Note: the PDK is modified. The flow below ran on IHP SG13G2 with a modified .lib file, in which the cells' delays, pin capacitances and power were randomly rescaled. The results are therefore not those of the original IHP SG13G2. The other PDK files (.lef, .gds, wire RC) are unchanged.

==> src/rtl/reg_pair_sequencer_pkg.sv <==
// Shared GB80 register-pair definitions: register, pair and op codes, sequencer
// state encoding and the pair-to-hi/lo register mapping.
package reg_pair_sequencer_pkg;

  localparam int unsigned DATA_W = 8;
  localparam int unsigned ADDR_W = 3;
  localparam int unsigned PAIR_W = 2 * DATA_W;

  typedef enum logic [2:0] {
    OP_RD     = 3'b000,
    OP_WR     = 3'b001,
    OP_INC    = 3'b010,
    OP_DEC    = 3'b011,
    OP_RD_INC = 3'b100,
    OP_RD_DEC = 3'b101,
    OP_RSV6   = 3'b110,
    OP_RSV7   = 3'b111
  } op_e;

  typedef enum logic [1:0] {
    PAIR_BC = 2'b00,
    PAIR_DE = 2'b01,
    PAIR_HL = 2'b10,
    PAIR_AF = 2'b11
  } pair_e;

  typedef enum logic [2:0] {
    REG_B = 3'd0,
    REG_C = 3'd1,
    REG_D = 3'd2,
    REG_E = 3'd3,
    REG_H = 3'd4,
    REG_L = 3'd5,
    REG_F = 3'd6,
    REG_A = 3'd7
  } reg_e;

  typedef enum logic [2:0] {
    ST_IDLE   = 3'd0,
    ST_RD_HI  = 3'd1,
    ST_RD_LO  = 3'd2,
    ST_RD_CAP = 3'd3,
    ST_WR_HI  = 3'd4,
    ST_WR_LO  = 3'd5,
    ST_DONE   = 3'd6
  } state_e;

  // High register of a pair: B/D/H/A
  function automatic reg_e pair_hi(input pair_e p);
    case (p)
      PAIR_BC: pair_hi = REG_B;
      PAIR_DE: pair_hi = REG_D;
      PAIR_HL: pair_hi = REG_H;
      default: pair_hi = REG_A;
    endcase
  endfunction

  // Low register of a pair: C/E/L/F
  function automatic reg_e pair_lo(input pair_e p);
    case (p)
      PAIR_BC: pair_lo = REG_C;
      PAIR_DE: pair_lo = REG_E;
      PAIR_HL: pair_lo = REG_L;
      default: pair_lo = REG_F;
    endcase
  endfunction

endpackage

==> src/rtl/reg_pair_incdec.sv <==
// Combinational 16-bit +/-1 with modulo wrap; shared with the SP/PC unit.
module reg_pair_incdec #(
  parameter int unsigned WIDTH = 16
) (
  input  logic [WIDTH-1:0] i_val,
  input  logic             i_dec,
  output logic [WIDTH-1:0] o_val
);

  // Step the value by one in the requested direction
  always_comb begin
    o_val = i_dec ? (i_val - WIDTH'(1)) : (i_val + WIDTH'(1));
  end

endmodule

==> src/rtl/reg_pair_sequencer.sv <==
// GB80 register-pair sequencer: turns 16-bit pair ops into 8-bit register-file
// accesses. Build option: GB80_REGSEQ_POSTSTEP_EN enables RD_INC/RD_DEC
// (read pair, write back pair+/-1, report pre-value); without it those ops
// complete immediately with o_err.
module reg_pair_sequencer
  import reg_pair_sequencer_pkg::*;
#(
  parameter int unsigned DATA_WIDTH    = DATA_W,
  parameter int unsigned ADDRESS_WIDTH = ADDR_W
) (
  input  logic                      i_clk,
  input  logic                      i_reset,
  input  logic                      i_valid,
  output logic                      o_ready,
  input  logic [2:0]                i_op,
  input  logic [1:0]                i_pair,
  input  logic [2*DATA_WIDTH-1:0]   i_wdata,
  output logic                      o_done,
  output logic [2*DATA_WIDTH-1:0]   o_result,
  output logic                      o_err,
  output logic                      o_rf_wr_en,
  output logic                      o_rf_rd_en,
  output logic [ADDRESS_WIDTH-1:0]  o_rf_addr,
  output logic [DATA_WIDTH-1:0]     o_rf_wdata,
  input  logic [DATA_WIDTH-1:0]     i_rf_rdata
);

  localparam int unsigned PAIR_WIDTH = 2 * DATA_WIDTH;

  state_e                  state_q, state_d;
  op_e                     op_q, op_d;
  pair_e                   pair_q, pair_d;
  logic [PAIR_WIDTH-1:0]   data_q, data_d;
  logic [PAIR_WIDTH-1:0]   res_q, res_d;
  logic                    err_q, err_d;

  logic                    ready_d, done_d, err_out_d;
  logic [PAIR_WIDTH-1:0]   result_d;
  logic                    rd_en_d, wr_en_d;
  logic [ADDRESS_WIDTH-1:0] addr_d;
  logic [DATA_WIDTH-1:0]   wdata_d;

  logic [PAIR_WIDTH-1:0]   rd_val;
  logic [PAIR_WIDTH-1:0]   step_val;
  logic                    step_dec;

  // F keeps its low nibble clear whenever AF is written
  function automatic logic [PAIR_WIDTH-1:0] af_mask(input logic [PAIR_WIDTH-1:0] v,
                                                    input pair_e p);
    af_mask = v;
    if (p == PAIR_AF) af_mask[3:0] = 4'h0;
  endfunction

  // Full pair as read: captured high byte plus low byte arriving now
  always_comb begin
    rd_val = {data_q[PAIR_WIDTH-1:DATA_WIDTH], i_rf_rdata};
`ifdef GB80_REGSEQ_POSTSTEP_EN
    step_dec = (op_q == OP_DEC) || (op_q == OP_RD_DEC);
`else
    step_dec = (op_q == OP_DEC);
`endif
  end

  reg_pair_incdec #(.WIDTH(PAIR_WIDTH)) u_incdec (
    .i_val (rd_val),
    .i_dec (step_dec),
    .o_val (step_val)
  );

  // Next state, operand capture and next registered outputs
  always_comb begin
    state_d   = state_q;
    op_d      = op_q;
    pair_d    = pair_q;
    data_d    = data_q;
    res_d     = res_q;
    err_d     = err_q;
    rd_en_d   = 1'b0;
    wr_en_d   = 1'b0;
    addr_d    = '0;
    wdata_d   = '0;

    case (state_q)
      ST_IDLE: begin
        if (i_valid) begin
          op_d   = op_e'(i_op);
          pair_d = pair_e'(i_pair);
          err_d  = 1'b0;
          data_d = '0;
          res_d  = '0;
          case (op_e'(i_op))
            OP_RD, OP_INC, OP_DEC: state_d = ST_RD_HI;
`ifdef GB80_REGSEQ_POSTSTEP_EN
            OP_RD_INC, OP_RD_DEC: state_d = ST_RD_HI;
`endif
            OP_WR: begin
              data_d  = af_mask(i_wdata, pair_e'(i_pair));
              res_d   = data_d;
              state_d = ST_WR_HI;
            end
            default: begin
              err_d   = 1'b1;
              state_d = ST_DONE;
            end
          endcase
        end
      end
      ST_RD_HI: state_d = ST_RD_LO;
      ST_RD_LO: begin
        data_d[PAIR_WIDTH-1:DATA_WIDTH] = i_rf_rdata;
        state_d = ST_RD_CAP;
      end
      ST_RD_CAP: begin
        if (op_q == OP_RD) begin
          data_d  = rd_val;
          res_d   = rd_val;
          state_d = ST_DONE;
        end else begin
          data_d  = af_mask(step_val, pair_q);
`ifdef GB80_REGSEQ_POSTSTEP_EN
          res_d   = ((op_q == OP_RD_INC) || (op_q == OP_RD_DEC)) ? rd_val : data_d;
`else
          res_d   = data_d;
`endif
          state_d = ST_WR_HI;
        end
      end
      ST_WR_HI: state_d = ST_WR_LO;
      ST_WR_LO: state_d = ST_DONE;
      ST_DONE:  state_d = ST_IDLE;
      default:  state_d = ST_IDLE;
    endcase

    ready_d   = (state_d == ST_IDLE);
    done_d    = (state_d == ST_DONE);
    err_out_d = done_d && err_d;
    result_d  = done_d ? res_d : '0;

    case (state_d)
      ST_RD_HI: begin
        rd_en_d = 1'b1;
        addr_d  = ADDRESS_WIDTH'(pair_hi(pair_d));
      end
      ST_RD_LO: begin
        rd_en_d = 1'b1;
        addr_d  = ADDRESS_WIDTH'(pair_lo(pair_d));
      end
      ST_WR_HI: begin
        wr_en_d = 1'b1;
        addr_d  = ADDRESS_WIDTH'(pair_hi(pair_d));
        wdata_d = data_d[PAIR_WIDTH-1:DATA_WIDTH];
      end
      ST_WR_LO: begin
        wr_en_d = 1'b1;
        addr_d  = ADDRESS_WIDTH'(pair_lo(pair_d));
        wdata_d = data_d[DATA_WIDTH-1:0];
      end
      default: ;
    endcase
  end

  // State, operand and output registers
  always_ff @(posedge i_clk or posedge i_reset) begin
    if (i_reset) begin
      state_q    <= ST_IDLE;
      op_q       <= OP_RD;
      pair_q     <= PAIR_BC;
      data_q     <= '0;
      res_q      <= '0;
      err_q      <= 1'b0;
      o_ready    <= 1'b1;
      o_done     <= 1'b0;
      o_err      <= 1'b0;
      o_result   <= '0;
      o_rf_rd_en <= 1'b0;
      o_rf_wr_en <= 1'b0;
      o_rf_addr  <= '0;
      o_rf_wdata <= '0;
    end else begin
      state_q    <= state_d;
      op_q       <= op_d;
      pair_q     <= pair_d;
      data_q     <= data_d;
      res_q      <= res_d;
      err_q      <= err_d;
      o_ready    <= ready_d;
      o_done     <= done_d;
      o_err      <= err_out_d;
      o_result   <= result_d;
      o_rf_rd_en <= rd_en_d;
      o_rf_wr_en <= wr_en_d;
      o_rf_addr  <= addr_d;
      o_rf_wdata <= wdata_d;
    end
  end

endmodule

==> config.mk <==
export PLATFORM = ihp-sg13g2
export DESIGN_NAME = reg_pair_sequencer
export DESIGN_NICKNAME = d
export VERILOG_FILES = /design/src/rtl/reg_pair_sequencer_pkg.sv /design/src/rtl/reg_pair_incdec.sv /design/src/rtl/reg_pair_sequencer.sv
export SDC_FILE = /design/constraint.sdc
export NUM_CORES = 1
export LEC_CHECK = 0
export BUFFER_PORTS_ARGS = -buffer_cell sg13g2_buf_2
export CAP_MARGIN = 30
export CORE_MARGIN = 20
export CORE_UTILIZATION = 57
export DETAILED_ROUTE_END_ITERATION = 7
export GPL_TIMING_DRIVEN = 0
export LIB_FILES = /design/modified/sg13g2_stdcell_typ_1p20V_25C.lib
export PLACE_DENSITY_LB_ADDON = 0.1
export SLEW_MARGIN = 40
export SYNTH_ARGS = -nofsm -noshare
export SYNTH_HDL_FRONTEND = slang
export SYNTH_SLANG_ARGS = --single-unit
==> constraint.sdc <==
create_clock -name i_clk -period 1.2 [get_ports i_clk]
set_clock_uncertainty 0.15 [all_clocks]
set_input_delay 0.12 -clock i_clk [delete_from_list [all_inputs] [get_ports i_clk]]
set_output_delay 0.12 -clock i_clk [all_outputs]
set_load 0.01 [all_outputs]
==> ihp-sg13g2_excerpts/config.mk <==
# From ihp-sg13g2/config.mk (excerpt)
# The design's config.mk overrides what is set with ?=.
export DONT_USE_CELLS += \
sg13g2_lgcp_1 \
sg13g2_sighold \
sg13g2_slgcp_1 \
sg13g2_dfrbp_2
export IO_PLACER_V ?= Metal2
export IO_PLACER_H ?= Metal3
export MIN_ROUTING_LAYER    ?= Metal2
export MAX_ROUTING_LAYER    ?= Metal5
==> ihp-sg13g2_excerpts/tech.lef <==
# From ihp-sg13g2/lef/sg13g2_tech.lef (excerpt)
LAYER Metal1
  TYPE ROUTING ;
  DIRECTION HORIZONTAL ;
  PITCH 0.42 ;
  WIDTH 0.16 ;
END Metal1
LAYER Metal2
  TYPE ROUTING ;
  DIRECTION VERTICAL ;
  PITCH 0.48 ;
  WIDTH 0.20 ;
END Metal2
LAYER Metal3
  TYPE ROUTING ;
  DIRECTION HORIZONTAL ;
  PITCH 0.42 ;
  WIDTH 0.20 ;
END Metal3
LAYER Metal4
  TYPE ROUTING ;
  DIRECTION VERTICAL ;
  PITCH 0.48 ;
  WIDTH 0.20 ;
END Metal4
LAYER Metal5
  TYPE ROUTING ;
  DIRECTION HORIZONTAL ;
  PITCH 0.42 ;
  WIDTH 0.20 ;
END Metal5
# From ihp-sg13g2/lef/sg13g2_stdcell.lef (excerpt)
SITE CoreSite
  CLASS CORE ;
  SIZE 0.48 BY 3.78 ;
END CoreSite
==> ihp-sg13g2_excerpts/setRC.tcl <==
# From ihp-sg13g2/setRC.tcl (excerpt)
# kohm/um and pF/um, for estimates until the routed wires are extracted.
set_layer_rc -layer Metal2 -resistance 2.53519E-03 -capacitance 1.69121E-04
set_layer_rc -layer Metal3 -resistance 1.54329E-03 -capacitance 1.82832E-04
set_layer_rc -layer Metal4 -resistance 6.31424E-04 -capacitance 1.66454E-04
set_layer_rc -layer Metal5 -resistance 6.84051E-04 -capacitance 8.57431E-05
set_wire_rc -signal -resistance 2.07259E-03 -capacitance 1.73072E-04
set_wire_rc -clock -resistance 2.48603E-03 -capacitance 1.44812E-04
==> ihp-sg13g2_excerpts/modified/cells.lib <==
/* Modified .lib (not the original IHP SG13G2 values) */
/* An excerpt, not the whole library; the values are the modified ones that the flow read. Cells:
   for some kinds of gate, the type with the most instances after synthesis of the first run. It
   also covers part of the worst setup path after synthesis of the first run. Delay tables are given
   for some arcs of that path, cut to the rows and columns near its slews and loads. Where several
   tables fit an arc's edges, the slowest sets its delay; tables that set no delay on this path are
   left out. Further tables are examples, with their first few index points only. Other cells,
   attributes and tables are omitted. */
/* /design/modified/sg13g2_stdcell_typ_1p20V_25C.lib (modified) */
library (sg13g2_stdcell_typ_1p20V_25C) {
  delay_model : table_lookup;
  capacitive_load_unit (1,pf);
  leakage_power_unit : "1pW";
  time_unit : "1ns";
  voltage_unit : "1V";
  nom_voltage : 1.2;
  power_lut_template (POWER_7x7ds1) {
    variable_1 : input_transition_time;
    variable_2 : total_output_net_capacitance;
  }
  lu_table_template (TIMING_DELAY_7x7ds1) {
    variable_1 : input_net_transition;
    variable_2 : total_output_net_capacitance;
  }
  power_lut_template (passive_POWER_7x1ds1) {
    variable_1 : input_transition_time;
  }
  cell (sg13g2_a21o_1) {
    area : 12.7008;
    pin (X) {
      direction : "output";
      function : "((A1*A2)+B1)";
      timing () {
        related_pin : "A2";
        timing_sense : positive_unate;
        timing_type : combinational;
        when : "!B1";
        cell_fall (TIMING_DELAY_7x7ds1) {
          index_1 ("0.0186, 0.0966, 0.174");
          index_2 ("0.001, 0.0234, 0.039");
          values ( \
            "0.083459, 0.136977, 0.167007", \
            "0.109397, 0.163462, 0.19344", \
            "0.127449, 0.182656, 0.21288" \
          );
        }
      }
      timing () {
        related_pin : "B1";
        timing_sense : positive_unate;
        timing_type : combinational;
        when : "(A1 * !A2)";
        cell_fall (TIMING_DELAY_7x7ds1) {
          index_1 ("0.0186, 0.0966");
          index_2 ("0.001, 0.0234, 0.039");
          values ( \
            "0.0748164, 0.128445, 0.158282", \
            "0.101717, 0.155654, 0.185755" \
          );
        }
      }
    }
    pin (A1) {
      direction : "input";
      capacitance : 0.00250017;
      rise_capacitance : 0.00249318;
      fall_capacitance : 0.00250717;
    }
    pin (A2) {
      direction : "input";
      capacitance : 0.00258275;
      rise_capacitance : 0.00262328;
      fall_capacitance : 0.00254222;
    }
    pin (B1) {
      direction : "input";
      capacitance : 0.0024211;
      rise_capacitance : 0.00248028;
      fall_capacitance : 0.00236193;
    }
  }
  cell (sg13g2_a221oi_1) {
    area : 14.5152;
    pin (Y) {
      direction : "output";
      function : "!((A1*A2)+(B1*B2)+C1)";
      timing () {
        related_pin : "B1";
        timing_sense : negative_unate;
        timing_type : combinational;
        when : "(A1 * !A2 * B2 * !C1)";
        cell_rise (TIMING_DELAY_7x7ds1) {
          index_1 ("0.0186, 0.0966, 0.174");
          index_2 ("0.001, 0.0234");
          values ( \
            "0.0792115, 0.245873", \
            "0.101347, 0.270539", \
            "0.117516, 0.292091" \
          );
        }
      }
    }
    pin (A1) {
      direction : "input";
      capacitance : 0.00272923;
      rise_capacitance : 0.00270595;
      fall_capacitance : 0.0027525;
    }
    pin (A2) {
      direction : "input";
      capacitance : 0.00276227;
      rise_capacitance : 0.0028067;
      fall_capacitance : 0.00271785;
    }
    pin (B1) {
      direction : "input";
      capacitance : 0.00269057;
      rise_capacitance : 0.00268291;
      fall_capacitance : 0.00269822;
    }
    pin (B2) {
      direction : "input";
      capacitance : 0.00277894;
      rise_capacitance : 0.00283843;
      fall_capacitance : 0.00271946;
    }
    pin (C1) {
      direction : "input";
      capacitance : 0.00262743;
      rise_capacitance : 0.0026987;
      fall_capacitance : 0.00255616;
    }
  }
  cell (sg13g2_a22oi_1) {
    area : 10.8486;
    cell_leakage_power : 156.917;
    pin (Y) {
      direction : "output";
      function : "!((A1*A2)+(B1*B2))";
    }
    pin (A1) {
      direction : "input";
      capacitance : 0.00285532;
      rise_capacitance : 0.00283412;
      fall_capacitance : 0.00287652;
    }
    pin (A2) {
      direction : "input";
      capacitance : 0.00284803;
      rise_capacitance : 0.0028953;
      fall_capacitance : 0.00280078;
    }
    pin (B1) {
      direction : "input";
      capacitance : 0.00279484;
      rise_capacitance : 0.00292105;
      fall_capacitance : 0.00266864;
    }
    pin (B2) {
      direction : "input";
      capacitance : 0.00277416;
      rise_capacitance : 0.00283249;
      fall_capacitance : 0.00271584;
    }
  }
  cell (sg13g2_and2_1) {
    area : 9.072;
    cell_leakage_power : 105.96;
    pin (X) {
      direction : "output";
      function : "(A*B)";
      timing () {
        related_pin : "A";
        timing_sense : positive_unate;
        timing_type : combinational;
        cell_rise (TIMING_DELAY_7x7ds1) {
          index_1 ("0.0186, 0.0966, 0.174");
          index_2 ("0.001, 0.0234");
          values ( \
            "0.0358006, 0.0729443", \
            "0.0531831, 0.0908523", \
            "0.0645899, 0.102705" \
          );
        }
      }
    }
    pin (A) {
      direction : "input";
      capacitance : 0.00320363;
      rise_capacitance : 0.00320591;
      fall_capacitance : 0.00320133;
    }
    pin (B) {
      direction : "input";
      capacitance : 0.00319551;
      rise_capacitance : 0.00326277;
      fall_capacitance : 0.00312825;
    }
  }
  cell (sg13g2_buf_1) {
    area : 7.2576;
    cell_leakage_power : 120.246;
    pin (X) {
      direction : "output";
      function : "A";
    }
    pin (A) {
      direction : "input";
      capacitance : 0.00208232;
      rise_capacitance : 0.00210931;
      fall_capacitance : 0.00205533;
    }
  }
  cell (sg13g2_buf_4) {
    area : 14.5152;
    pin (X) {
      direction : "output";
      function : "A";
      timing () {
        related_pin : "A";
        timing_sense : positive_unate;
        timing_type : combinational;
        cell_rise (TIMING_DELAY_7x7ds1) {
          index_1 ("0.0186, 0.0966");
          index_2 ("0.001, 0.0936, 0.156");
          values ( \
            "0.0375572, 0.0776302, 0.100962", \
            "0.0596579, 0.100358, 0.123568" \
          );
        }
      }
    }
    pin (A) {
      direction : "input";
      capacitance : 0.00340598;
      rise_capacitance : 0.00355046;
      fall_capacitance : 0.0032615;
    }
  }
  cell (sg13g2_dfrbpq_1) {
    area : 48.9888;
    cell_leakage_power : 765.774;
    pin (Q) {
      direction : "output";
      function : "IQ";
      timing () {
        related_pin : "CLK";
        timing_sense : non_unate;
        timing_type : rising_edge;
        cell_rise (TIMING_DELAY_7x7ds1) {
          index_1 ("0.0186, 0.0966");
          index_2 ("0.001, 0.0234");
          values ( \
            "0.101603, 0.144011", \
            "0.126024, 0.168806" \
          );
        }
      }
    }
    pin (CLK) {
      direction : "input";
      capacitance : 0.00290816;
      rise_capacitance : 0.00311782;
      fall_capacitance : 0.00266357;
      internal_power () {
        rise_power (passive_POWER_7x1ds1) {
          index_1 ("0.0186, 0.0966");
          values ( \
            "0.0176749, 0.0170568" \
          );
        }
      }
    }
    pin (D) {
      direction : "input";
      capacitance : 0.0014906;
      rise_capacitance : 0.00148001;
      fall_capacitance : 0.00150121;
    }
    pin (RESET_B) {
      direction : "input";
      capacitance : 0.00534099;
      rise_capacitance : 0.00535142;
      fall_capacitance : 0.0053323;
    }
    ff (IQ,IQN) {
      clear : "RESET_B'";
      clocked_on : "CLK";
      next_state : "D";
    }
  }
  cell (sg13g2_inv_1) {
    area : 5.4432;
    cell_leakage_power : 81.2741;
    pin (Y) {
      direction : "output";
      function : "!(A)";
      timing () {
        related_pin : "A";
        timing_sense : negative_unate;
        timing_type : combinational;
        cell_rise (TIMING_DELAY_7x7ds1) {
          index_1 ("0.0186, 0.0966");
          index_2 ("0.001, 0.0234, 0.039");
          values ( \
            "0.00987106, 0.0407505, 0.0615058", \
            "0.01912, 0.0611419, 0.0827242" \
          );
        }
      }
    }
    pin (A) {
      direction : "input";
      capacitance : 0.00283878;
      rise_capacitance : 0.00289001;
      fall_capacitance : 0.00278755;
    }
  }
  cell (sg13g2_mux2_1) {
    area : 18.144;
    cell_leakage_power : 219.242;
    pin (X) {
      direction : "output";
      function : "(!S*A0)+(S*A1)";
      timing () {
        related_pin : "S";
        timing_sense : negative_unate;
        timing_type : combinational;
        when : "(A0 * !A1)";
        cell_fall (TIMING_DELAY_7x7ds1) {
          index_1 ("0.0186, 0.0966");
          index_2 ("0.001, 0.0234");
          values ( \
            "0.112272, 0.165794", \
            "0.139314, 0.192778" \
          );
        }
      }
      internal_power () {
        related_pin : "S";
        rise_power (POWER_7x7ds1) {
          index_1 ("0.0186, 0.0966");
          index_2 ("0.001, 0.0234");
          values ( \
            "0.00853216, 0.00888993", \
            "0.0084463, 0.00878593" \
          );
        }
      }
    }
    pin (A0) {
      direction : "input";
      capacitance : 0.00344788;
      rise_capacitance : 0.00350053;
      fall_capacitance : 0.00339522;
    }
    pin (A1) {
      direction : "input";
      capacitance : 0.00357692;
      rise_capacitance : 0.00362936;
      fall_capacitance : 0.00352448;
    }
    pin (S) {
      direction : "input";
      capacitance : 0.00626238;
      rise_capacitance : 0.00631977;
      fall_capacitance : 0.006205;
    }
  }
  cell (sg13g2_nand2_1) {
    area : 7.2576;
    cell_leakage_power : 69.8712;
    pin (Y) {
      direction : "output";
      function : "!(A*B)";
      internal_power () {
        related_pin : "B";
        rise_power (POWER_7x7ds1) {
          index_1 ("0.0186, 0.0966, 0.174");
          index_2 ("0.001, 0.0234");
          values ( \
            "0.00303068, 0.0032599", \
            "0.00279366, 0.0030484", \
            "0.00297441, 0.00295259" \
          );
        }
      }
    }
    pin (A) {
      direction : "input";
      capacitance : 0.00352083;
      rise_capacitance : 0.00357172;
      fall_capacitance : 0.00346995;
    }
    pin (B) {
      direction : "input";
      capacitance : 0.00363331;
      rise_capacitance : 0.00377716;
      fall_capacitance : 0.00348944;
    }
  }
  cell (sg13g2_nand3b_1) {
    area : 12.7008;
    pin (Y) {
      direction : "output";
      function : "!(!A_N*B*C)";
      timing () {
        related_pin : "A_N";
        timing_sense : positive_unate;
        timing_type : combinational;
        cell_rise (TIMING_DELAY_7x7ds1) {
          index_1 ("0.0186, 0.0966");
          index_2 ("0.001, 0.0234");
          values ( \
            "0.0367883, 0.080065", \
            "0.0591925, 0.102893" \
          );
        }
      }
    }
    pin (A_N) {
      direction : "input";
      capacitance : 0.00271152;
      rise_capacitance : 0.00274807;
      fall_capacitance : 0.00267496;
    }
    pin (B) {
      direction : "input";
      capacitance : 0.00362717;
      rise_capacitance : 0.00375612;
      fall_capacitance : 0.0034982;
    }
    pin (C) {
      direction : "input";
      capacitance : 0.0036476;
      rise_capacitance : 0.0037956;
      fall_capacitance : 0.00349961;
    }
  }
  cell (sg13g2_nor2b_1) {
    area : 9.072;
    cell_leakage_power : 179.756;
    pin (Y) {
      direction : "output";
      function : "!(A+!B_N)";
      timing () {
        related_pin : "A";
        timing_sense : negative_unate;
        timing_type : combinational;
        cell_rise (TIMING_DELAY_7x7ds1) {
          index_1 ("0.0186, 0.0966");
          index_2 ("0.001, 0.0234");
          values ( \
            "0.0169546, 0.0806822", \
            "0.027962, 0.0976128" \
          );
        }
      }
    }
    pin (A) {
      direction : "input";
      capacitance : 0.00385899;
      rise_capacitance : 0.00395654;
      fall_capacitance : 0.00376145;
    }
    pin (B_N) {
      direction : "input";
      capacitance : 0.00299103;
      rise_capacitance : 0.00303089;
      fall_capacitance : 0.00295118;
    }
  }
  cell (sg13g2_o21ai_1) {
    area : 9.072;
    cell_leakage_power : 179.829;
    pin (Y) {
      direction : "output";
      function : "!((A1+A2)*B1)";
      timing () {
        related_pin : "A1";
        timing_sense : negative_unate;
        timing_type : combinational;
        cell_rise (TIMING_DELAY_7x7ds1) {
          index_1 ("0.0186, 0.0966, 0.174");
          index_2 ("0.001, 0.0234, 0.039");
          values ( \
            "0.0340892, 0.11405, 0.168802", \
            "0.0486276, 0.130576, 0.185473", \
            "0.0580808, 0.14472, 0.199817" \
          );
        }
      }
    }
    pin (A1) {
      direction : "input";
      capacitance : 0.00418072;
      rise_capacitance : 0.00429558;
      fall_capacitance : 0.00406586;
    }
    pin (A2) {
      direction : "input";
      capacitance : 0.00414234;
      rise_capacitance : 0.00437415;
      fall_capacitance : 0.00391054;
    }
    pin (B1) {
      direction : "input";
      capacitance : 0.00397994;
      rise_capacitance : 0.00409153;
      fall_capacitance : 0.00386835;
    }
  }
  cell (sg13g2_or2_1) {
    area : 9.072;
    cell_leakage_power : 125.236;
    pin (X) {
      direction : "output";
      function : "(A+B)";
      timing () {
        related_pin : "A";
        timing_sense : positive_unate;
        timing_type : combinational;
        cell_rise (TIMING_DELAY_7x7ds1) {
          index_1 ("0.0186, 0.0966");
          index_2 ("0.001, 0.0234, 0.039");
          values ( \
            "0.028747, 0.0623939, 0.0845447", \
            "0.0477005, 0.0816143, 0.103792" \
          );
        }
      }
    }
    pin (A) {
      direction : "input";
      capacitance : 0.00306125;
      rise_capacitance : 0.00304953;
      fall_capacitance : 0.00307296;
    }
    pin (B) {
      direction : "input";
      capacitance : 0.00284843;
      rise_capacitance : 0.00291271;
      fall_capacitance : 0.00278413;
    }
  }
  cell (sg13g2_xnor2_1) {
    area : 14.5152;
    cell_leakage_power : 251.249;
    pin (Y) {
      direction : "output";
      function : "!(A^B)";
      timing () {
        related_pin : "A";
        timing_sense : non_unate;
        timing_type : combinational;
        cell_rise (TIMING_DELAY_7x7ds1) {
          index_1 ("0.0186, 0.0966");
          index_2 ("0.001, 0.0234");
          values ( \
            "0.0478686, 0.164045", \
            "0.0721053, 0.192353" \
          );
        }
      }
    }
    pin (A) {
      direction : "input";
      capacitance : 0.00483474;
      rise_capacitance : 0.00486328;
      fall_capacitance : 0.0048062;
    }
    pin (B) {
      direction : "input";
      capacitance : 0.00437595;
      rise_capacitance : 0.00439426;
      fall_capacitance : 0.00435763;
    }
  }
}
# results with the modified .lib
# --- After elaboration in Yosys (flattened, before gate mapping) ---
# Index checks and enable logic that the tools add are counted.
totals:
  register_bits: 73
  input_bits: 32
classes:
  add_sub_neg: 2
  eq_ne: 18
  n_mux: 26
  reduce_logical: 13
op_table:
  columns: ["operator", "count"]
  rows:
  - ["two-way mux 16 bit", 6]
  - ["one-hot mux 16 bit (2 select lines)", 1]
  - ["one-hot mux 8 bit (2 select lines)", 2]
  - ["one-hot mux 8 bit (3 select lines)", 1]
  - ["equality test 3 x 2 -> 1 bit (second input constant)", 6]
  - ["one-hot mux 3 bit (3 select lines)", 2]
  - ["one-hot mux 3 bit (6 select lines)", 1]
  - ["adder 16 x 1 -> 16 bit (second input constant)", 1]
  - ["subtractor 16 x 1 -> 16 bit (second input constant)", 1]
  - ["equality test 3 bit (second input constant)", 5]
  - ["logical NOT 3 bit", 4]
  - ["one-hot mux 3 bit (2 select lines)", 2]
  - ["equality test 3 x 1 -> 1 bit (second input constant)", 3]
  - ["two-way mux 4 bit", 2]
  - ["OR reduction 2 bit", 4]
  - ["equality test 2 bit (second input constant)", 3]
  - ["two-way mux 2 bit", 3]
  - ["two-way mux 1 bit", 5]
  - ["OR reduction 4 bit", 1]
  - ["two-way mux 3 bit", 1]
  - ["OR reduction 3 bit", 1]
  - ["equality test 2 x 1 -> 1 bit (second input constant)", 1]
  - ["logical NOT 2 bit", 1]
  - ["AND reduction 2 bit", 1]
  - ["logical AND 1 bit", 1]

# --- Depth between registers and ports, before layout ---
# Gate-level depths: netlist of the first run.
logic_depth:
  ltp_word: 8
  ltp_mapped: 9
  mapped_depth_nobuf: 6

# --- By module ---
# A second synthesis of the first run with hierarchy kept.
unflattened:
  hier_cells: 365
  hier_area_um2: 6563.2
by_module_without_submodules:
  columns: ["mod", "n_inst", "cells_per_inst", "area_each_um2"]
  rows:
  - ["reg_pair_sequencer", 1, 295, 5770.4]
  - ["reg_pair_incdec", 1, 70, 792.7]

# --- Least setup slack after synthesis of the first run ---
# Ideal clock, no wire load.
synth_path:
  kind: "register -> register"
  start: "register op_q[2]"
  end: "register o_rf_wdata[2]"
  t_arrival_ns: 0.750
  required_time_ns: 0.974
  slack_ns: 0.223
  path_stages_with_launch: 8
  path_buffers: 1
  cell_sequence: "dfrbpq_1 nand3b_1 buf_4 mux2_1 a21o_1 a221oi_1 a21oi_1 a21o_1"
synth_via:
  elab_chain_cells: 6
  word_cells_on_any_way: 12
synth_rtl:
  columns: ["item", "line_no", "rtl"]
  rows:
  - ["from (decl)", "reg_pair_sequencer.sv:31", "op_e op_q, op_d;"]
  - ["from (signal assigned)", "reg_pair_sequencer.sv:181", "op_q <= op_d;"]
  - ["equality test 3 x 2 -> 1 bit", "reg_pair_sequencer.sv:60", "step_dec = (op_q == OP_DEC);"]
  - ["two-way mux 16 bit", "reg_pair_incdec.sv:12", "o_val = i_dec ? (i_val - WIDTH'(1)) : (i_val + WIDTH'(1));"]
  - ["two-way mux 4 bit", "reg_pair_sequencer.sv:51", "if (p == PAIR_AF) af_mask[3:0] = 4'h0;"]
  - ["two-way mux 16 bit", "reg_pair_sequencer.sv:114", "if (op_q == OP_RD) begin"]
  - ["one-hot mux 8 bit (2 select lines)", "reg_pair_sequencer.sv:83", "case (state_q)"]
  - ["one-hot mux 8 bit (2 select lines) (*)", "reg_pair_sequencer.sv:139", "case (state_d)"]
  - ["net wdata_d[2]", "reg_pair_sequencer.sv:41", "logic [DATA_WIDTH-1:0] wdata_d;"]
  - ["to (signal assigned)", "reg_pair_sequencer.sv:193", "o_rf_wdata <= wdata_d;"]
  - ["to (decl)", "reg_pair_sequencer.sv:24", "output logic [DATA_WIDTH-1:0] o_rf_wdata,"]
# The timed path passes the listed nets; every way through them passes the cells marked *.
# A chain may end at the register's enable or synchronous reset.

# --- Worst setup path in the final report of the first run ---
layout_path:
  start: "register state_q[2]"
  end: "register o_rf_wdata[3]"
layout_via:
  elab_chain_cells: 4
  word_cells_on_any_way: 13
layout_rtl:
  columns: ["item", "line_no", "rtl"]
  rows:
  - ["from (decl)", "reg_pair_sequencer.sv:30", "state_e state_q, state_d;"]
  - ["from (signal assigned)", "reg_pair_sequencer.sv:180", "state_q <= state_d;"]
  - ["equality test 3 bit, or another cell as far along", "reg_pair_sequencer.sv:83", null]
  - ["one-hot mux 3 bit (6 select lines) (*)", "reg_pair_sequencer.sv:83", null]
  - ["net state_d[0]", "reg_pair_sequencer.sv:30", null]
  - ["equality test 3 bit", "reg_pair_sequencer.sv:139", null]
  - ["one-hot mux 8 bit (2 select lines) (*)", "reg_pair_sequencer.sv:139", null]
  - ["net wdata_d[3]", "reg_pair_sequencer.sv:41", null]
# Marked as above.

# --- Use of the excerpt's cells after synthesis of the first run ---
synth_cell_usage:
  columns: ["cell_type", "count", "total_area_um2"]
  rows:
  - ["dfrbpq_1", 73, 3576.2]
  - ["nand2_1", 43, 312.1]
  - ["a22oi_1", 24, 260.4]
  - ["o21ai_1", 23, 208.7]
  - ["buf_1", 22, 159.7]
  - ["and2_1", 20, 181.4]
  - ["nor2b_1", 19, 172.4]
  - ["mux2_1", 17, 308.4]
  - ["inv_1", 16, 87.1]
  - ["a21o_1", 11, 139.7]
  - ["or2_1", 10, 90.7]
  - ["nand3b_1", 7, 88.9]
  - ["a221oi_1", 5, 72.6]
  - ["xnor2_1", 4, 58.1]
  - ["buf_4", 3, 43.5]
  - ["other types (16)", 99, 1030.6]
  - ["all cells", 396, 6790.4]

# --- Slew, load and delay along the worst setup path after synthesis of the first run ---
# Ideal clock, no wire load.
synth_path_start:
  kind: "register -> register"
  launch_clock_arrival_ns: 0.0000
synth_arcs:
  columns: ["cell_type", "pins", "edges", "input_transition_ns", "fanout", "load_pF", "arc_delay_ns", "out_arrival_ns"]
  rows:
  - ["dfrbpq_1", "CLK -> Q", "rise -> rise", 0.0000, 4, 0.0135, 0.1194, 0.1194]
  - ["nand3b_1", "A_N -> Y", "rise -> rise", 0.0424, 1, 0.0036, 0.0486, 0.1680]
  - ["buf_4", "A -> X", "rise -> rise", 0.0255, 9, 0.0328, 0.0533, 0.2213]
  - ["mux2_1", "S -> X", "rise -> fall", 0.0262, 2, 0.0062, 0.1272, 0.3486]
  - ["a21o_1", "A2 -> X", "fall -> fall", 0.0358, 1, 0.0027, 0.0932, 0.4418]
  - ["a221oi_1", "B1 -> Y", "fall -> rise", 0.0222, 3, 0.0099, 0.1464, 0.5882]
  - ["a21oi_1", "A1 -> Y", "rise -> fall", 0.1587, 1, 0.0024, 0.0753, 0.6635]
  - ["a21o_1", "B1 -> X", "fall -> fall", 0.0492, 1, 0.0015, 0.0866, 0.7501]
synth_capture:
  t_arrival_ns: 0.7501
  required_time_ns: 0.9736
  slack_ns: 0.2235

# results with the modified .lib
==> results of run 1 <==
-- power by group --
part / internal (uW) / switching, uW
clock network: 1070 / 678
logic: 1510 / 1750
registers: 7220 / 180
-- cell type report --
class                      instances  area (sq um)
timing repair buffer             114          1140
clock inverter                     7          38.1
sequential                        73          3580
clock buffer                      17           392
fill                             520          3140
multi-input combinational        280          2930
inverter                          16          87.1
buffer                            27           236
-- worst register-to-register path: cells and delay by family, from the launching register on --
family,cells,stage delay [ns]
simple gates,2,0.14
compound gates,2,0.20
buf+inv,5,0.43
flops,1,0.13
-- per-stage QoR --
stage	area (sq um)	std cells
after floorplan	6790	396
after global placement	7310	453
after detailed placement	7550	486
after CTS	8360	534
after global routing	8400	534
final	8400	534
-- per-layer routing --
layer	GRT usage [%]	up-vias
Metal1	-	1728
Metal2	23.8	1620
Metal3	15.2	130
Metal4	0	8
Metal5	0	-
-- Yosys cell counts --
cell type	count
a21o_1	11
a21oi_1	13
a221oi_1	5
a22oi_1	24
and2_1	20
and3_1	3
and4_1	2
and4_2	1
buf_1	22
buf_2	1
buf_4	3
buf_8	1
dfrbpq_1	73
inv_1	16
mux2_1	17
nand2_1	43
nand2b_1	8
nand3_1	12
nand3b_1	7
nand4_1	10
nor2_1	12
nor2b_1	19
nor3_1	10
nor3_2	1
nor4_1	10
o21ai_1	23
or2_1	10
or3_1	8
or4_1	6
xnor2_1	4
xor2_1	1
-- flip-flops by register name (all words and copies together) (netlist names) --
name / cells
o_rf_rd_en: 1
op_q: 3
data_q: 16
res_q: 16
o_rf_addr: 3
o_rf_wdata: 8
pair_q: 2
o_result: 16
err_q: 1
o_err: 1
state_q: 3
o_rf_wr_en: 1
o_ready: 1
o_done: 1
-- repair_timing --
action                                  in CTS  in global routing
endpoints found under the hold margin       35                  0
gates resized for setup                      1                  8
endpoints found under the setup margin       2                 23
hold buffers                                22                  0
setup buffers                                2                  0
pin swaps                                    1                  0
-- worst min-delay path by stage --
stage                             startpoint             endpoint  slack, ns  cells past startpoint
after floorplan           res_q[8]$_DFF_PP0_   res_q[8]$_DFF_PP0_       0.02                      2
after global placement    res_q[8]$_DFF_PP0_   res_q[8]$_DFF_PP0_       0.02                      2
after detailed placement  res_q[8]$_DFF_PP0_   res_q[8]$_DFF_PP0_       0.03                      2
after CTS                        i_wdata[12]  res_q[12]$_DFF_PP0_     0.0006                      4
after global routing             i_wdata[12]  res_q[12]$_DFF_PP0_      0.003                      4
final                            i_wdata[12]  res_q[12]$_DFF_PP0_       0.01                      4
-- cells by family (layout without fill, tap and decap cells) --
kind of cell,count (synthesis),after routing
buf+inv,43,181
xor+xnor,5,5
simple gates,182,182
flops,73,73
compound gates,76,76
mux,17,17
==> results.md, run 1 <==
- CTS tree: done
- RSZ-0062 raised after global routing: no
- Number of routed nets with antenna violations: 0
- Levels on crit path: 9
- Critical path fanouts, max: 8
- CP Cell Sequence: buf_1 -> buf_1 -> nor3_1 -> buf_1 -> or3_1 -> a221oi_1 -> buf_1 -> buf_1 -> a21o_1
- Slew headroom: 90.0%
- Worst-Margin Slew: 0.250 ns
- Yosys top cell area share: 52.7%
- Pre-Repair DR Iteration Count: 4
- Syn_nets: 428
- #FFs+latches synth: 73
- Mux cell area share after synthesis: 4.54%
- Cell mode on critical path: buf_1
- RR Startpoint: state_q[2]$_DFF_PP0_
- Clk root buf: buf_4
- Critical Path Source: state_q[2]$_DFF_PP0_
- Total CTS buffers: 17
- Syn Inst Count: 396
- Die area: 22200 sq um
- Largest net degree at the start of global routing: 17
- Required time worst endpoint: 1.13 ns
- VDD IR max: 13.9 mV
- Simple-Gate Fraction of Synth Area: 25.2%
- Grt total ovfl: 0
- Power Density: 1480 nW/um^2
- Num ports: 64
- Syn-to-layout area delta: 23.6%
- First-pass GRT wire length: 23.3 mm
- R2R Setup Slk: 0.06 ns
- Final hold violations: 0
- CTS Sinks: 73
- Crit. End Element: flip-flop
- Maxcap violations: 0
- Period utilisation layout: 95.1%
- Well Taps: 0
- Hpwl dp: 11.8 mm
- Post-layout util: 72.8%
- Row Count: 28
- Number of antenna violations at the first check in global routing: 0
- Tmin final: 1.14 ns
- Endpoints failing setup: 0
- Placeable core region: 11500 sq um
- Global placer's final weighted congestion: 0.511
- Top layer in use: Metal5
- Vias/cell: 6.53
- Vias: 3486
- Leading cell type in the layout, fill and taps excluded: dfrbpq_1
- Fin Hold WS: 0.0108 ns
- CP delay by family, top: buffers and inverters
- Crit-path max cell delay: 0.13 ns
- DRC Markers: 0
- Total power: 12400 uW
- Most frequent cells in the layout: 73 x dfrbpq_1, 63 x buf_2, 52 x buf_1, 43 x nand2_1, 24 x a22oi_1
- Post-synthesis compound-gate area fraction: 11.8%
- IO Port Bufs: 57
- Main combinational cell family by area after synthesis: simple AND/OR/NAND/NOR gates
- Die Ht: 149 um
- Vias in the first global route: 3446
- Seq/Total Area, Yosys: 52.7%
- Total buffers and inverters traversed by the critical path: 5
- N_diodes: 0
- Failing checks: fanout limit
- Cell area after synthesis: 6790 sq um
- Post-route setup slack: 0.0590 ns
- Final #Nets: 561
- Yosys warns: 1
- Wl on Metal2: 7.72 mm
- Post-Place Setup Slack: -0.0114 ns
- Clock transition at path regs: 0.02 ns
- Setup_tns: 0 ns
- Initial core utilization: 58.9%
- Xor/xnor cell area share of the yosys netlist: 1.07%
- R2R depth: 9
- Slowest-stage cell, CP: dfrbpq_1
- Post-synth top area cell: dfrbpq_1
- Leak: 0.358 uW
- Clock latency on the worst-skew pair: 0.16 ns
- Metal3 wire length: 6.68 mm
- DRT iter0 DRCs: 184
- Crit path to: o_rf_wdata[3]$_DFF_PP0_
- Clock Path Buffers: 2
- Ranking of synthesized cells by area: dfrbpq_1 53%, nand2_1 4.6%, mux2_1 4.5%
- Routed Wire Length: 15.4 mm
- Avg Inst Size Synth: 17.1 sq um
- Status: complete, but fails checks
- Setup Crit Path Kind: reg -> reg
- Slew Viols, Final: 0
- Hold Path Class: in -> reg
- Max-fanout violation count: 1
- H-tree depth: 4
- Fmax achieved: 876 MHz
- Layout cell share with drive strength beyond 1: 17.0%
- Data arrival time of the critical path: 1.07 ns
- Die width: 149 um
- CP startpoint kind: flip-flop
- Routed wl Metal4: 864 um
- Distinct cells, synth: 31
- GRT Util Overall: 9.49%
- Reg-to-reg endpoint: o_rf_wdata[3]$_DFF_PP0_
- Routed WL per cell: 28.7 um
(Power assumes the default switching activity.)
==> run 2, diff against run 1 <==
- CORE_UTILIZATION: 57 -> 61
- clock period: 1.2 -> 1.4 ns (I/O delays scaled with it)
# results with the modified .lib
==> results.md, run 2 (synthesis gave the netlist of run 1 again) <==
- Status: complete, but fails checks
- Failing checks: fanout limit
- Hold path startpoint: i_wdata[1]
- CTS Sinks: 73
- Crit. End Element: flip-flop
- Well Taps: 0
- Setup_tns: 0 ns
- Setup Crit Path Kind: reg -> reg
- Leak: 0.288 uW
- Tmin final: 1.28 ns
- First-pass GRT wire length: 23.8 mm
- Total CTS buffers: 17
- Row Count: 27
- Data arrival time of the critical path: 1.22 ns
- Hold Path Class: in -> reg
- Cell area after layout: 8290 sq um
- Clock latency on the worst-skew pair: 0.17 ns
- Num ports: 64
- Endpoints failing setup: 0
- Hpwl dp: 11.7 mm
- Total power: 10600 uW
- Routed WL per cell: 28.9 um
- Vias: 3567
- Cell-internal power: 8360 uW
- Clock Path Buffers: 2
- Period utilisation layout: 91.6%
- DRC Markers: 0
- Sequential power share: 60.0%
- Post-layout util: 77.3%
- VDD IR max: 13.6 mV
- Final hold violations: 0
- Number of antenna violations at the first check in global routing: 0
- Slew headroom: 88.1%
- Clock power frac: 14.0%
- CTS tree: done
- R2R depth: 13
- Max-fanout violation count: 1
- Pre-Repair DR Iteration Count: 4
- Power Density: 1280 nW/um^2
- RSZ-0062 raised after global routing: no
- Die width: 146 um
- Most frequent cells in the layout: 73 x dfrbpq_1, 58 x buf_2, 55 x buf_1, 43 x nand2_1, 24 x a22oi_1
- Initial core utilization: 63.3%
- Setup bufs post-CTS: 0
- Clock transition at path regs: 0.02 ns
- WHS Endpoint: data_q[1]$_DFF_PP0_
- IO Port Bufs: 57
- Comb power frac: 26.0%
- Worst-Margin Slew: 0.299 ns
- Leading cell type in the layout, fill and taps excluded: dfrbpq_1
- Critical path fanouts, max: 8
- Routed Wire Length: 15.3 mm
- N_diodes: 0
- GRT Util Overall: 9.97%
- Grt total ovfl: 0
- H-tree depth: 4
- Final #Nets: 556
- Largest regs: data_q x16, o_result x16, res_q x16
- WHS Path Cells: 4
- R2R Setup Slk: 0.12 ns
- Critical Path Source: state_q[1]$_DFF_PP0_
- Global placer's final weighted congestion: 0.511
- DP Area: 7550 sq um
- Number of routed nets with antenna violations: 0
- Largest net degree at the start of global routing: 17
- Placeable core region: 10700 sq um
- Reg-to-reg endpoint: o_result[9]$_DFF_PP0_
- Die Ht: 146 um
- Vias in the first global route: 3603
- Slew Viols, Final: 0
- Net Sw Power: 2220 uW
- Maxcap violations: 0
- Syn-to-layout area delta: 22.0%
- Vias/cell: 6.74
- RR Startpoint: state_q[1]$_DFF_PP0_
- Layout cell share with drive strength beyond 1: 15.3%
- DRT iter0 DRCs: 243
- Fmax achieved: 780 MHz
- Net Sw Frac: 20.9%
- Die area: 21200 sq um
- CP startpoint kind: flip-flop
- Required time worst endpoint: 1.33 ns
- Clk root buf: buf_4
[run 2: cell types whose count changed in the layout (fill, tap and decap cells not counted), moves of 2 or more]
cell	before	now
buf_1	52	55
buf_2	63	58
dlygate4sd3_1	22	19
nor3_1	8	10
nor3_2	3	1
[run 2: how the worst max path moves through the flow]
stage,endpoint,slack (ns),cells after the start
detailed placement,o_result[3]$_DFF_PP0_,0.15,13
global route,o_result[9]$_DFF_PP0_,0.003,13
global placement,o_result[5]$_DFF_PP0_,0.15,2
finish,o_result[9]$_DFF_PP0_,0.12,13
floorplan,data_q[0]$_DFF_PP0_,0.38,1
CTS,o_result[9]$_DFF_PP0_,0.15,13
[run 2: worst max-delay path, cell delays in order, from the launching register on]
cell and delay (ns):
dfrbpq_1 0.10, buf_1 0.04, buf_1 0.07, nand3b_1 0.03, buf_1 0.04, buf_1 0.10, buf_1 0.07, buf_1 0.10
and2_1 0.08, nand2b_1 0.07, buf_1 0.11, buf_1 0.09, buf_1 0.12, nor2b_1 0.03
[run 2: power groups by stage]
| stage | Combinational (uW) | Clock [uW] | Sequential (uW) |
|---|---|---|---|
| 4_1_cts | 2720 | 1500 | 6350 |
| 2_1_floorplan | 1810 | 0 | 6380 |
| 5_1_grt | 2970 | 1580 | 6390 |
| 3_5_place_dp | 2680 | 0 | 6360 |
| 3_3_place_gp | 2470 | 0 | 6350 |
| 6_report | 2750 | 1490 | 6350 |
[run 2: what timing repair did]
| item | 4_1_cts | 5_1_grt |
|---|---|---|
| hold buffers | 17 | 2 |
| hold endpoints to repair | 26 | 2 |
| resized for setup | 0 | 0 |
[run 2: layout make-up]
| class | count | area (sq um) |
|---|---|---|
| Sequential cell | 73 | 3580 |
| Multi-Input combinational cell | 280 | 2890 |
| Fill cell | 471 | 2440 |
| Timing Repair Buffer | 109 | 1070 |
| Clock buffer | 17 | 392 |
| Buffer | 27 | 236 |
| Inverter | 16 | 87.1 |
| Clock inverter | 7 | 38.1 |
[run 2: through the flow]
stage	worst slack [ns]	cells	hold WS, ns
final	0.118	529	0.0210
after global routing	0.00322	529	0.0157
after CTS	0.150	527	0.00221
after detailed placement	0.154	486	0.0297
after global placement	0.152	453	0.0244
after floorplan	0.380	396	0.0194
[run 2: routing by layer]
metal / share of wire [%] / vias up / track usage (%) / wire [um]
Metal5: 0.41 / - / 0 / 62
Metal4: 7.6 / 8 / 0.413 / 1170
Metal3: 43 / 208 / 15.1 / 6570
Metal2: 49 / 1632 / 25.8 / 7470
Metal1: - / 1719 / - / -
==> run 3, diff against run 2 <==
- REMOVE_ABC_BUFFERS: not set -> 1
# results with the modified .lib
==> results.md, run 3 (synthesis gave the netlist of run 1 again) <==
- Power Density: 1290 nW/um^2
- Slew headroom: 91.3%
- CP delay by family, top: compound AO/OA/AOI/OAI gates
- Final #Nets: 538
- Crit-path max cell delay: 0.19 ns
- Setup Crit Path Kind: reg -> reg
- Cell area after layout: 8100 sq um
- Most frequent cells in the layout: 73 x dfrbpq_1, 63 x buf_2, 43 x nand2_1, 39 x buf_1, 24 x a22oi_1
- GRT Util Overall: 9.44%
- Non-filler cells, final: 511
- Total CTS buffers: 17
- CP Cell Sequence: buf_1 -> nand3b_1 -> buf_1 -> buf_1 -> nor2_1 -> buf_1 -> a21o_1 -> a221oi_1 -> a21oi_1 -> a21o_1
- Num ports: 64
- DRC Markers: 0
- Number of antenna violations at the first check in global routing: 0
- Required time worst endpoint: 1.33 ns
- Wl on Metal2: 7.58 mm
- Status: complete, but fails checks
- Leading cell type in the layout, fill and taps excluded: dfrbpq_1
- # resized after CTS: 0
- CTS Sinks: 73
- Crit. End Element: flip-flop
- Hold Path Class: in -> async
- RSZ-0062 raised after global routing: no
- Maxcap violations: 0
- Initial core utilization: 63.3%
- Register area: 3580 sq um
- Global placer's final weighted congestion: 0.501
- Fin Hold WS: 0.0139 ns
- Critical path fanouts, max: 8
- Final hold violations: 0
- Hpwl dp: 11.2 mm
- Largest regs: data_q x16, o_result x16, res_q x16
- DP Area: 7410 sq um
- First-pass GRT wire length: 22.5 mm
- Worst-Margin Slew: 0.217 ns
- R2R depth: 10
- Routed wl Metal4: 623 um
- CP startpoint kind: flip-flop
- Vias in the first global route: 3436
- N_diodes: 0
- Die width: 146 um
- Largest net degree at the start of global routing: 17
- Row Count: 27
- Grt total ovfl: 0
- VDD IR max: 11.8 mV
- Cell mode on critical path: buf_1
- Syn-to-layout area delta: 19.3%
- Slew Viols, Final: 0
- Clock latency on the worst-skew pair: 0.16 ns
- Data arrival time of the critical path: 1.19 ns
- Pre-Repair DR Iteration Count: 4
- Endpoints failing setup: 0
- Routed WL per cell: 28.5 um
- DRT iter0 DRCs: 253
- Levels on crit path: 10
- H-tree depth: 4
- Vias/cell: 6.58
- Tmin final: 1.26 ns
- Max-fanout violation count: 1
- Metal3 wire length: 6.32 mm
- Fillcell total: 466
- Well Taps: 0
- Die area: 21200 sq um
- Layout cell share with drive strength beyond 1: 16.0%
- Footprint of the multi-input gates: 2890 sq um
- Fmax achieved: 792 MHz
- Vias: 3361
- Placeable core region: 10700 sq um
- Die Ht: 146 um
- Post-Place Cells: 471
- Total buffers and inverters traversed by the critical path: 4
- CTS tree: done
- Slowest-stage cell, CP: a221oi_1
- Number of routed nets with antenna violations: 0
- Clock transition at path regs: 0.02 ns
- IO Port Bufs: 63
- Failing checks: fanout limit
- Leak: 0.310 uW
- Clock Path Buffers: 2
- Period utilisation layout: 90.1%
- Clk root buf: buf_4
- Routed Wire Length: 14.5 mm
-- run 3: worst reg2reg max path: cells and delay by family, from the launching register on --
kind            cells  stage delay, ns
simple gates        2            0.10
compound gates      4            0.50
buf+inv             4            0.33
flops               1            0.12
-- run 3: per-layer routing --
metal / up-vias / global-route usage, % / part of all wire, %
Metal5: - / 0 / 0.13
Metal4: 4 / 0.0652 / 4.3
Metal3: 108 / 14.7 / 43
Metal2: 1558 / 24.2 / 52
Metal1: 1691 / - / -
-- run 3: final timing paths --
kind | from | end | slack (ns)
setup / recovery | state_q[2]$_DFF_PP0_ | o_rf_wdata[2]$_DFF_PP0_ | 0.14
hold / removal | i_reset | res_q[12]$_DFF_PP0_ | 0.01
setup reg to reg | state_q[2]$_DFF_PP0_ | o_rf_wdata[2]$_DFF_PP0_ | 0.14
hold reg to reg | res_q[8]$_DFF_PP0_ | res_q[8]$_DFF_PP0_ | 0.03
max in group asynchronous | i_reset | o_result[3]$_DFF_PP0_ | 0.68
min in group i_clk | i_wdata[3] | res_q[3]$_DFF_PP0_ | 0.01
-- run 3: cell type report --
| cell class | count | share of cell area [%] |
|---|---|---|
| Timing Repair Buffer | 118 | 13.8 |
| Sequential cell | 73 | 44.1 |
| Clock inverter | 7 | 0.470 |
| Clock buffer | 17 | 4.84 |
| Inverter | 16 | 1.08 |
| Multi-Input combinational cell | 280 | 35.7 |
-- run 3: power breakdown --
group / total [uW] / switching [uW] / internal [uW]
clock network: 1460 / 549 / 913
registers: 6420 / 223 / 6190
logic: 2580 / 1400 / 1180
total: 10500 / 2170 / 8290
-- run 3: repair_timing --
item	4_1_cts	5_1_grt
hold buffers	16	0
setup buffers	0	0
endpoints found under the hold margin	25	0
-- run 3: metrics by stage --
step / TNS (ns) / power [uW] / util (%) / worst slack [ns]
after floorplan: 0 / 8080 / - / 0.146
after global placement: -4.01 / 8710 / 66.4 / -0.349
after detailed placement: 0 / 8950 / 69.1 / 0.171
after CTS: 0 / 10500 / 75.5 / 0.158
after global routing: 0 / 10800 / 75.5 / 0.0842
final: 0 / 10500 / 75.5 / 0.138
